`config.mk`:
```
export PLATFORM = ihp-sg13g2
export DESIGN_NAME = nes_pad_reader
export DESIGN_NICKNAME = d
export VERILOG_FILES = /design/src/rtl/nes_pad_pkg.sv /design/src/rtl/pad_sync.sv /design/src/rtl/nes_pad_reader.sv
export SDC_FILE = /design/constraint.sdc
export NUM_CORES = 1
export LEC_CHECK = 0
export BUFFER_PORTS_ARGS = -buffer_cell sg13g2_buf_4
export CORE_ASPECT_RATIO = 0.5
export CORE_MARGIN = 22
export CORE_UTILIZATION = 59
export CTS_CLUSTER_SIZE = 5
export DETAILED_ROUTE_END_ITERATION = 10
export PLACE_DENSITY = 0.83
export SYNTH_ARGS = -nofsm -noshare
export SYNTH_HDL_FRONTEND = slang
export SYNTH_SLANG_ARGS = --single-unit
```
`constraint.sdc`:
```
create_clock -name clk -period 1.7 [get_ports clk]
set_input_delay 0.085 -clock clk [delete_from_list [all_inputs] [get_ports clk]]
set_output_delay 0.085 -clock clk [all_outputs]
set_load 0.01 [all_outputs]
```
`src/rtl/nes_pad_pkg.sv`:
```
// Shared definitions for the NES controller reader: FSM states and the
// bit positions of each button in the reported byte.
package nes_pad_pkg;

  typedef enum logic [2:0] {
    ST_IDLE,
    ST_LATCH,
    ST_LOW,
    ST_HIGH,
    ST_DONE
  } state_t;

  localparam int BTN_A      = 0;
  localparam int BTN_B      = 1;
  localparam int BTN_SELECT = 2;
  localparam int BTN_START  = 3;
  localparam int BTN_UP     = 4;
  localparam int BTN_DOWN   = 5;
  localparam int BTN_LEFT   = 6;
  localparam int BTN_RIGHT  = 7;

endpackage

```
`src/rtl/pad_sync.sv`:
```
// Two-flop synchronizer for the controller's serial data line.
// Resets to 1, the idle (released) level of the active-low pad output.
module pad_sync (
  input  logic clk,
  input  logic rst,
  input  logic async_in,
  output logic sync_out
);

  logic meta_reg;
  logic sync_reg;

  always_ff @(posedge clk) begin
    if (rst) begin
      meta_reg <= 1'b1;
      sync_reg <= 1'b1;
    end else begin
      meta_reg <= async_in;
      sync_reg <= meta_reg;
    end
  end

  assign sync_out = sync_reg;

endmodule

```
`src/rtl/nes_pad_reader.sv`:
```
// NES controller reader: latches the pad, clocks out eight buttons and
// reports the completed frame plus newly pressed buttons with a valid pulse.
module nes_pad_reader
  import nes_pad_pkg::*;
#(
  parameter int CLK_DIV     = 6,
  parameter int POLL_CYCLES = 100000
) (
  input  logic       clk,
  input  logic       rst,
  input  logic       enable,
  input  logic       poll_req,
  input  logic       pad_data,
  output logic       pad_latch,
  output logic       pad_clk,
  output logic [7:0] buttons,
  output logic [7:0] new_press,
  output logic       valid,
  output logic       busy
);

  localparam logic [7:0] PHASE_LAST = 8'(CLK_DIV - 1);

  state_t     state_reg;
  logic [7:0] phase_reg;
  logic [7:0] shift_reg;
  logic [7:0] shift_next;
  logic [7:0] buttons_reg;
  logic [7:0] new_press_reg;
  logic [2:0] index_reg;
  logic       half_reg;
  logic       pad_latch_reg;
  logic       pad_clk_reg;
  logic       valid_reg;
  logic       sync_data;
  logic       auto_req;
  logic       phase_end;
  logic       start;

  pad_sync u_sync (
    .clk      (clk),
    .rst      (rst),
    .async_in (pad_data),
    .sync_out (sync_data)
  );

  generate
    if (POLL_CYCLES > 0) begin : g_poll
      localparam int PW = (POLL_CYCLES > 1) ? $clog2(POLL_CYCLES) : 1;
      localparam logic [PW-1:0] POLL_LAST = PW'(POLL_CYCLES - 1);
      logic [PW-1:0] poll_reg;

      always_ff @(posedge clk) begin
        if (rst || poll_reg == POLL_LAST) begin
          poll_reg <= '0;
        end else begin
          poll_reg <= poll_reg + PW'(1);
        end
      end

      assign auto_req = (poll_reg == POLL_LAST);
    end else begin : g_no_poll
      assign auto_req = 1'b0;
    end
  endgenerate

  assign phase_end = (phase_reg == PHASE_LAST);
  assign start     = enable & (poll_req | auto_req);

  // Shift contents including the bit being sampled this cycle, so the final
  // bit can be published in the same edge that enters DONE.
  always_comb begin
    shift_next            = shift_reg;
    shift_next[index_reg] = ~sync_data;
  end

  always_ff @(posedge clk) begin
    if (rst) begin
      state_reg     <= ST_IDLE;
      phase_reg     <= '0;
      shift_reg     <= '0;
      buttons_reg   <= '0;
      new_press_reg <= '0;
      index_reg     <= '0;
      half_reg      <= 1'b0;
      pad_latch_reg <= 1'b0;
      pad_clk_reg   <= 1'b0;
      valid_reg     <= 1'b0;
    end else begin
      valid_reg <= 1'b0;
      phase_reg <= phase_end ? 8'd0 : phase_reg + 8'd1;
      case (state_reg)
        ST_IDLE: begin
          phase_reg <= '0;
          if (start) begin
            state_reg     <= ST_LATCH;
            index_reg     <= '0;
            half_reg      <= 1'b0;
            pad_latch_reg <= 1'b1;
          end
        end
        ST_LATCH: begin
          if (phase_end) begin
            half_reg <= 1'b1;
            if (half_reg) begin
              state_reg     <= ST_LOW;
              pad_latch_reg <= 1'b0;
            end
          end
        end
        ST_LOW: begin
          if (phase_end) begin
            shift_reg <= shift_next;
            if (index_reg == 3'd7) begin
              state_reg     <= ST_DONE;
              buttons_reg   <= shift_next;
              new_press_reg <= shift_next & ~buttons_reg;
              valid_reg     <= 1'b1;
            end else begin
              state_reg   <= ST_HIGH;
              pad_clk_reg <= 1'b1;
            end
          end
        end
        ST_HIGH: begin
          if (phase_end) begin
            state_reg   <= ST_LOW;
            index_reg   <= index_reg + 3'd1;
            pad_clk_reg <= 1'b0;
          end
        end
        ST_DONE: begin
          phase_reg <= '0;
          state_reg <= ST_IDLE;
        end
        default: begin
          phase_reg <= '0;
          state_reg <= ST_IDLE;
        end
      endcase
    end
  end

  assign pad_latch = pad_latch_reg;
  assign pad_clk   = pad_clk_reg;
  assign buttons   = buttons_reg;
  assign new_press = new_press_reg;
  assign valid     = valid_reg;
  assign busy      = (state_reg != ST_IDLE);

endmodule

```
Yosys cells after proc, flatten, opt, wreduce, memory -nomap -nowiden
Cells that the tools add are included.
W data, S select, Z words.
{"block": "op_classes", "addsub": 3, "n_lt_le_gt_ge": 2, "eq_ne": 12, "n_mux": 25, "bitwise_logic": 8, "reduce_logical": 17}
{"operator": "$mux W3", "count": 8}
{"operator": "$add A17 B1 Y17 const B", "count": 1}
{"operator": "$eq A17 B17 Y1 const B", "count": 1}
{"operator": "$ne A2 B2 Y1 const B", "count": 6}
{"operator": "$pmux W3 S4", "count": 1}
{"operator": "$mux W1", "count": 10}
{"operator": "$reduce_and A3 Y1", "count": 3}
{"operator": "$reduce_or A3 Y1", "count": 3}
{"operator": "$add A8 B1 Y8 const B", "count": 1}
{"operator": "$and A8 B8 Y8", "count": 1}
{"operator": "$bwmux W8", "count": 1}
{"operator": "$eq A8 B3 Y1 const B", "count": 1}
{"operator": "$not A8 Y8", "count": 1}
{"operator": "$reduce_and A4 Y1", "count": 2}
{"operator": "$eq A3 B2 Y1 const B", "count": 2}
{"operator": "$pmux W1 S2", "count": 3}
{"operator": "$pmux W3 S2", "count": 1}
{"operator": "$reduce_bool A2 Y1", "count": 3}
{"operator": "$reduce_and A5 Y1", "count": 1}
{"operator": "$lt A3 B4 Y1 const B", "count": 1}
{"operator": "$not A1 Y1", "count": 4}
{"operator": "$add A3 B1 Y3 const B", "count": 1}
{"operator": "$demux W1 S3", "count": 1}
{"operator": "$eq A3 B1 Y1 const B", "count": 1}
{"operator": "9 further kinds", "count": 9}
{"block": "totals", "register_bits": 61, "in_bits": 5, "out_inout_bits": 20, "wordCells": 80}

Longest topological paths before layout
Gate-level depths: netlist of run 1.
{"block": "depth", "word_depth": 6, "ltp_mapped": 7, "ltp_nobuf": 5}

By module
Synthesis of run 1 repeated with hierarchy kept, for this count alone.
{"block": "hier_totals", "hier_cells": 314, "area_unflattened_um2": 5515.8}
{"mod": "nes_pad_reader", "instances": 1, "cells_per_inst": 309, "area_per_inst_um2": 5392.4, "seq_area_each_um2": 2841.4}
{"mod": "pad_sync", "instances": 1, "cells_per_inst": 5, "area_per_inst_um2": 123.4, "seq_area_each_um2": 98.0}

Worst setup path after synthesis of run 1
Ideal clock, no wire load.
{"block": "synth_path", "path_kind": "reg-to-reg", "from": "reg phase_reg[3]", "to": "reg new_press_reg[5] (netlist: new_press[5])", "arrival_time_ns": 1.185, "t_required_ns": 1.574, "setup_slack_ns": 0.389, "stages_incl_launch_ff": 8, "n_path_buf": 2, "path_cell_list": "dfrbpq_1 -> or4_1 -> or3_1 -> buf_4 -> nor4_2 -> buf_8 -> nand3b_1 -> a21oi_1"}
{"block": "synth_via", "elab_chain_len": 2}
{"element": "start, declared", "line_no": "nes_pad_reader.sv:25", "rtl": "logic [7:0] phase_reg;"}
{"element": "start signal, assigned", "line_no": "nes_pad_reader.sv:91", "rtl": "phase_reg <= phase_end ? 8'd0 : phase_reg + 8'd1;"}
{"element": "$eq A8 B3 Y1", "line_no": "nes_pad_reader.sv:67", "rtl": "assign phase_end = (phase_reg == PHASE_LAST);"}
{"element": "$reduce_and A3 Y1 (no source line)"}
{"element": "end signal, assigned", "line_no": "nes_pad_reader.sv:117", "rtl": "new_press_reg <= shift_next & ~buttons_reg;"}
{"element": "end, declared", "line_no": "nes_pad_reader.sv:29", "rtl": "logic [7:0] new_press_reg;"}
Every way passes these cells.
A chain may end at the register's enable or synchronous reset.

Worst setup path after layout of run 1
{"block": "layout_path", "from": "reg phase_reg[3]", "to": "reg new_press_reg[4] (netlist: new_press[4])"}
The elaborated chain is that of the path after synthesis.

==> metrics, run 1 <==
status=finished, violations left; failing checks=max-fanout violations; yosys warns=1; die footprint=19900 sq um; CTS tree=done; layout cell share with drive strength beyond 1=0.115; Least-Margin Pin Slew=406 ps; Final Hold Viols=0; max-fanout violation count=1; die height=111 microns; Final HPWL DP=6.36 mm; Setup TNS=0 ps; FF-to-FF Start=phase_reg[3]; Yosys top cell area share=0.550; via count=2338; Detailed Route WL=8.29 mm; critical-path cell list=or4_1 -> or3_1 -> nor4_2 -> buf_1 -> nand3b_1 -> a21oi_1; slowest stage delay, CP=300 ps; Yosys top cell by area=dfrbpq_1; H-tree Lvls=4; crit path max fanout=7; Max IR drop VDD=3950 uV; Core ar.=8640 sq um; R2R Setup Slk=150 ps; Max Root-Sink Buffers=2; Die X=179 microns; postcts setup bufs=0; Placer Congestion=0.486; gr ovfl total=0; sequential share of the synthesized area=0.550; Non-Filler Instances=417; CTS Sinks=60; layer with the highest usage=Metal2; gr usage total=0.0621; DRT Pass-1 Iters=4; post-synth cell types=34; FF-to-FF End=new_press[4]; Rel. slew slack=0.838; CP Launch Type=register; WS Path Type=register to register; FF+latch count, synth=60; Worst Path Arrival=1750 ps; Metal4 Use GR=0.00185; Reg clk slew, reported paths=30 ps; Mapped Cells=310; worst path required time=1900 ps; fin crit share=0.911; Post-synth top cells=dfrbpq_1, nand2_1, nor2_1; fmax=646 MHz; Max-Cap Viols=0; mapped cell area=5340 sq um; DRC Markers=0; Buf/Inv on CP=1; minimum clock period=1550 ps; Wirelength per Cell=19.9 microns; Fin Clk Skew=4.15 ps; top post-synthesis cells by area=dfrbpq_1, nand2_1, a21oi_1, nor2_1, xor2_1; Syn Area/Cell=17.2 sq um; worst-case reg-to-reg path depth=6; later-pin clock latency in the skew report=330 ps; # resized after CTS=0; min-delay src=enable; Taps Inserted=0; I/O Buffers=24; pwr dens=475 nW/um^2; post-placement cell count=394; max FFs per register=17; via-per-instance ratio=5.61; CTS buffer count=17; Syn-to-layout area delta=22.0%; Most used DFF post-synth=dfrbpq_1; Metal2 usage=0.162; leakage power=170 nW; Ports=25; slowest CP cell=nor4_2; DRT iter0 DRCs=122; Clock Tree Root=buf_4; # diodes=0; Min-Delay Endpoint=state_reg[0]; vias in the first global route=2416; Starting Density=0.619; first-pass GRT wire length=14.0 mm; Final nets=420; min-delay worst type=input pin to register; Final setup viols=0; pin count of the biggest net entering global routing=17; Antenna Nets Post-Route=0; crit end category=register; pins over their slew limit=0; initial antenna violation count=0; RSZ-0062 raised after global routing=false; FP Rows=17; CP top delay family=simple AND/OR/NAND/NOR gates; Metal3 Use GR=0.0936; hold depth=4; top-count cell post-synth=dfrbpq_1
tightest hold or removal path: stages:
cell,delay (ps)
buf_4,60
nor2_1,60
nor3_1,40
and3_1,70
per-layer routing:
metal / vias up / wire, microns
Metal1: 1242 / -
Metal2: 1036 / 4470
Metal3: 57 / 3540
Metal4: 3 / 270
Metal5: - / 14
worst max-delay path by stage:
| stage | start | cells after the start | to |
|---|---|---|---|
| global placement | phase_reg[3] | 6 | new_press[5] |
| CTS | phase_reg[3] | 6 | new_press[4] |
| detailed placement | phase_reg[3] | 6 | new_press[4] |
| floorplan | phase_reg[3] | 7 | new_press[5] |
| global route | phase_reg[3] | 6 | new_press[4] |
| finish | phase_reg[3] | 6 | new_press[4] |
cells by family (layout without fill, tap and decap cells):
family,Yosys count,after routing,synth area share
other cells,1,60,0.00136
compound gates,44,44,0.0778
buf+inv,24,72,0.0401
xor+xnor,22,22,0.0598
flops,60,60,0.550
simple gates,155,155,0.257
mux,4,4,0.0136
power by group:
group	internal (W)	total [W]	switching (W)
combinational	0.0000223	0.0000650	0.0000427
clock	0.000714	0.00110	0.000391
sequential	0.00192	0.00193	0.00000801
timing repair:
action | CTS | global route
endpoints found under the setup margin | 0 | 0
endpoints found under the hold margin | 5 | 0
hold buffers | 2 | 0
cell usage in the layout, fill, tap and decap left out, drive strengths merged:
cell and n:
or2 4, and2 8, nand4 8, or3 2
and4 3, tiehi 60, inv 14, a221oi 2
and3 1, nand3b 10, xor2 15, nand2 52
o21ai 6, nand2b 3, a21o 1, nor2b 1
dlygate4sd3 2, or4 1, nor4 4, a21oi 34
nor3 11, mux2 4, dfrbpq 60, a22oi 1
nand3 10, buf 56, xnor2 7, nor2 37
per-stage QoR:
| stage | utilization | power [W] | worst slack [ps] | area [sq um] | hold WS, ps |
|---|---|---|---|---|---|
| 2_1_floorplan | - | 0.00199 | 389 | 5770 | 190 |
| 4_1_cts | 0.755 | 0.00312 | 164 | 6520 | 14.6 |
| 3_3_place_gp | 0.703 | 0.00200 | 252 | 6070 | 253 |
| 5_1_grt | 0.755 | 0.00319 | 39.1 | 6520 | 4.99 |
| 6_report | 0.755 | 0.00310 | 152 | 6520 | 25.0 |
| 3_5_place_dp | 0.703 | 0.00200 | 171 | 6070 | 253 |
area by class of cell:
| cell class | count | area, sq um |
|---|---|---|
| Clock buffer | 17 | 392 |
| Tie cell | 60 | 435 |
| Sequential cell | 60 | 2940 |
| Fill cell | 371 | 2120 |
| Timing Repair Buffer | 41 | 492 |
| Multi-Input combinational cell | 225 | 2180 |
| Clock inverter | 4 | 21.8 |
| Inverter | 10 | 54.4 |
(Power assumes the default switching activity.)
==> inputs of run 2 (changes only) <==
--- a/config.mk
+++ b/config.mk
@@ -8,10 +8,10 @@
 export BUFFER_PORTS_ARGS = -buffer_cell sg13g2_buf_4
 export CORE_ASPECT_RATIO = 0.5
 export CORE_MARGIN = 22
-export CORE_UTILIZATION = 59
+export CORE_UTILIZATION = 46
 export CTS_CLUSTER_SIZE = 5
 export DETAILED_ROUTE_END_ITERATION = 10
-export PLACE_DENSITY = 0.83
+export PLACE_DENSITY = 0.67
 export SYNTH_ARGS = -nofsm -noshare
 export SYNTH_HDL_FRONTEND = slang
 export SYNTH_SLANG_ARGS = --single-unit
==> metrics, run 2 (same netlist as run 1, synthesis figures left out) <==
Max-Cap Viols=0; Setup TNS=0 ps; Non-Filler Instances=418; Core ar.=10900 sq um; fmax=660 MHz; Ports=25; WS Path Type=register to register; minimum clock period=1520 ps; Detailed Route WL=8.08 mm; CTS Sinks=60; Clock Power Share=0.490; Fin Clk Skew=5.19 ps; Metal4 WL=113 microns; worst setup margin=184 ps; DRT Pass-1 Iters=4; Final Hold Viols=0; gr usage total=0.0508; pins over their slew limit=0; Antenna Nets Post-Route=0; Taps Inserted=0; Pint=0.00335 W; die height=120 microns; CTS buffer count=17; Reg clk slew, reported paths=30 ps; crit path max fanout=8; register share of total power=0.493; crit end category=register; P_sw=0.000560 W; sw frac=0.143; vias in the first global route=2253; H-tree Lvls=4; DRT iter0 DRCs=100; critical-path cell list=or4_1 -> or3_1 -> nor4_2 -> buf_1 -> nand3b_1 -> a21oi_1; RSZ-0062 raised after global routing=false; Syn-to-layout area delta=28.8%; Final HPWL DP=6.13 mm; Rel. slew slack=0.833; Final nets=421; via count=2211; leakage power=295 nW; Max Root-Sink Buffers=2; Starting Density=0.489; Least-Margin Pin Slew=420 ps; failing checks=max-fanout violations; gr ovfl total=0; later-pin clock latency in the skew report=290 ps; via-per-instance ratio=5.29; Metal2 wire length=4.68 mm; pwr dens=569 nW/um^2; post-placement cell count=395; routed wl Metal3=3.28 mm; Die X=196 microns; initial antenna violation count=0; I/O Buffers=24; layout cell share with drive strength beyond 1=0.112; CP top delay family=simple AND/OR/NAND/NOR gates; max FFs per register=17; die footprint=23600 sq um; FP Rows=19; post-route cell area=6880 sq um; CTS tree=done; Max IR drop VDD=14300 uV; Placement Cell Area=6080 sq um; Wirelength per Cell=19.3 microns; # diodes=0; max-fanout violation count=1; min-delay worst type=input pin to register; commonest non-fill, non-tap cells in the layout=dfrbpq_1, tiehi, nand2_1, nor2_1, a21oi_1; slowest stage delay, CP=300 ps; Placer Congestion=0.495; first-pass GRT wire length=13.6 mm; worst path required time=1860 ps; pre-CTS setup slack=193 ps; CP Launch Type=register; pin count of the biggest net entering global routing=17; Comb pwr share=0.017; Final setup viols=0; Clock Tree Root=buf_8; Worst Path Arrival=1680 ps; fin crit share=0.892; Buf/Inv on CP=1; status=finished, violations left; slowest CP cell=nor4_2; DRC Markers=0
run 2: layer usage:
metal / up-vias / track usage / share of wire
Metal4: 0 / 0 / 0.014
Metal2: 933 / 0.134 / 0.58
Metal3: 29 / 0.0765 / 0.41
Metal5: - / 0 / 0
Metal1: 1249 / - / -
run 2: area by class of cell:
type	count	area (sq um)
inverter	10	54.4
clock inverter	4	21.8
tie	60	435
clock buffer	17	749
sequential	60	2940
timing repair buffer	42	497
multi-input combinational	225	2180
fill	552	4050
run 2: worst min-delay path, cell delays in order:
cell and delay (ps):
buf_4 60, nor2_1 70, nor3_1 40, and3_1 70
run 2: what timing repair did:
item / in CTS / in global routing
resized for setup: 0 / 0
hold buffers: 2 / 0
setup buffers: 0 / 0
endpoints found under the hold margin: 3 / 0
run 2: path summary, 6_finish.rpt:
check | from | to | slack (ps) | depth (start not counted)
hold / removal | enable | state_reg[0] | 80 | 4
hold reg to reg | u_sync.meta_reg | u_sync.sync_out | 290 | 1
setup reg to reg | phase_reg[3] | new_press[6] | 180 | 6
setup / recovery | phase_reg[3] | new_press[6] | 180 | 6
run 2: per-stage QoR:
step,hold slack (ps),utilization,power (W)
2_1_floorplan,190,-,0.00199
3_3_place_gp,244,0.556,0.00200
3_5_place_dp,247,0.556,0.00201
4_1_cts,74.5,0.630,0.00394
5_1_grt,83.3,0.630,0.00402
6_report,76.1,0.630,0.00391
run 2: power by group through the flow:
stage	clock network, W	registers, W	logic [W]
after global routing	0.00202	0.00193	0.0000743
final	0.00192	0.00193	0.0000648
after floorplan	0	0.00194	0.0000409
after CTS	0.00195	0.00193	0.0000631
after detailed placement	0	0.00195	0.0000594
after global placement	0	0.00195	0.0000586
==> inputs of run 3 (changes only) <==
--- a/config.mk
+++ b/config.mk
@@ -9,6 +9,7 @@
 export CORE_ASPECT_RATIO = 0.5
 export CORE_MARGIN = 22
 export CORE_UTILIZATION = 46
+export CTS_BUF_LIST = sg13g2_buf_4
 export CTS_CLUSTER_SIZE = 5
 export DETAILED_ROUTE_END_ITERATION = 10
 export PLACE_DENSITY = 0.67
==> metrics, run 3 (same netlist as run 1, synthesis figures left out) <==
pwr dens=422 nW/um^2; R2R Setup Slk=180 ps; FP Rows=19; CP Launch Type=register; die footprint=23600 sq um; commonest non-fill, non-tap cells in the layout=dfrbpq_1, tiehi, nand2_1, buf_4, nor2_1; via count=2206; pins over their slew limit=0; H-tree Lvls=4; fin crit share=0.893; later-pin clock latency in the skew report=280 ps; status=finished, violations left; Fin Clk Skew=4.06 ps; Max Root-Sink Buffers=2; layout cell share with drive strength beyond 1=0.112; Final nets=421; fmax=659 MHz; max FFs per register=17; post-placement cell count=395; Clock Tree Root=buf_4; die height=120 microns; # hold bufs at CTS=2; Antenna Nets Post-Route=0; via-per-instance ratio=5.28; minimum clock period=1520 ps; Metal2 wire length=4.64 mm; pin count of the biggest net entering global routing=17; Rel. slew slack=0.826; initial antenna violation count=0; multi-input combinational cell area=2180 sq um; gr usage total=0.0493; failing checks=max-fanout violations; CP Launch Point=phase_reg[3]; leakage power=309 nW; vias in the first global route=2254; WS Path Type=register to register; max-fanout violation count=1; FF-to-FF Start=phase_reg[3]; min-delay worst type=input pin to register; DRT Pass-1 Iters=4; crit end category=register; FF-to-FF End=new_press[6]; first-pass GRT wire length=13.3 mm; CTS tree=done; Starting Density=0.489; Least-Margin Pin Slew=435 ps; Final setup viols=0; Design Power=0.00269 W; Non-Filler Instances=418; Final HPWL DP=6.13 mm; postcts setup bufs=0; I/O Buffers=24; Taps Inserted=0; worst path required time=1850 ps; Reg clk slew, reported paths=40 ps; Placer Congestion=0.495; RSZ-0062 raised after global routing=false; Filler cells=594; Register Area=2940 sq um; gr ovfl total=0; Die X=196 microns; capture point of the worst path=new_press[6]; CTS buffer count=17; Max-Cap Viols=0; worst hold slack=76.3 ps; Setup TNS=0 ps; Worst Path Arrival=1670 ps; DRT iter0 DRCs=78; worst-case reg-to-reg path depth=6; Final Hold Viols=0; # diodes=0; # resized after CTS=0; Wirelength per Cell=19.1 microns; Ports=25; Detailed Route WL=7.99 mm; Syn-to-layout area delta=19.4%; DR top layer=Metal4; DRC Markers=0; Core ar.=10900 sq um; CTS Sinks=60; Max IR drop VDD=9650 uV; Metal4 WL=73 microns; routed wl Metal3=3.28 mm; crit path max fanout=8
run 3: cell types whose count changed in the layout (fill, tap and decap cells not counted):
cell | before | now
buf_16 | 16 | 0
buf_8 | 1 | 0
buf_4 | 24 | 41
run 3: final cells by class:
cell class,instances,share of cell area
Tie cell,60,0.0683
Inverter,10,0.00853
Clock buffer,17,0.0387
Multi-Input combinational cell,225,0.342
Sequential cell,60,0.461
Timing Repair Buffer,42,0.0780
Clock inverter,4,0.00341
run 3: where the power goes:
part	switching (W)	internal [W]	total (W)
registers	0.00000845	0.00192	0.00192
clock network	0.000332	0.000369	0.000701
logic	0.0000415	0.0000222	0.0000638
total	0.000382	0.00231	0.00269
run 3: through the flow:
step / area [sq um] / util / setup WS, ps
after floorplan: 5770 / - / 389
after global placement: 6080 / 0.556 / 256
after detailed placement: 6080 / 0.556 / 193
after CTS: 6380 / 0.584 / 178
after global routing: 6380 / 0.584 / 77.5
final: 6380 / 0.584 / 182
run 3: how the worst min path moves through the flow:
stage	start	end	slack [ps]	cells past startpoint
floorplan	pad_data	u_sync.meta_reg	190	1
global placement	rst	g_poll.poll_reg[3]	240	2
detailed placement	rst	g_poll.poll_reg[3]	250	2
CTS	enable	state_reg[0]	70	4
global route	enable	state_reg[0]	70	4
finish	enable	state_reg[0]	80	4
run 3: worst max-delay path, cell delays in order (launching register included):
cell and delay (ps):
dfrbpq_1 200, or4_1 250, or3_1 210, nor4_2 300
buf_1 220, nand3b_1 120, a21oi_1 90
run 3: layer usage:
layer	global-route usage	vias to the layer above
Metal2	0.126	936
Metal3	0.0772	23
Metal5	0	-
Metal4	0	0
Metal1	-	1247
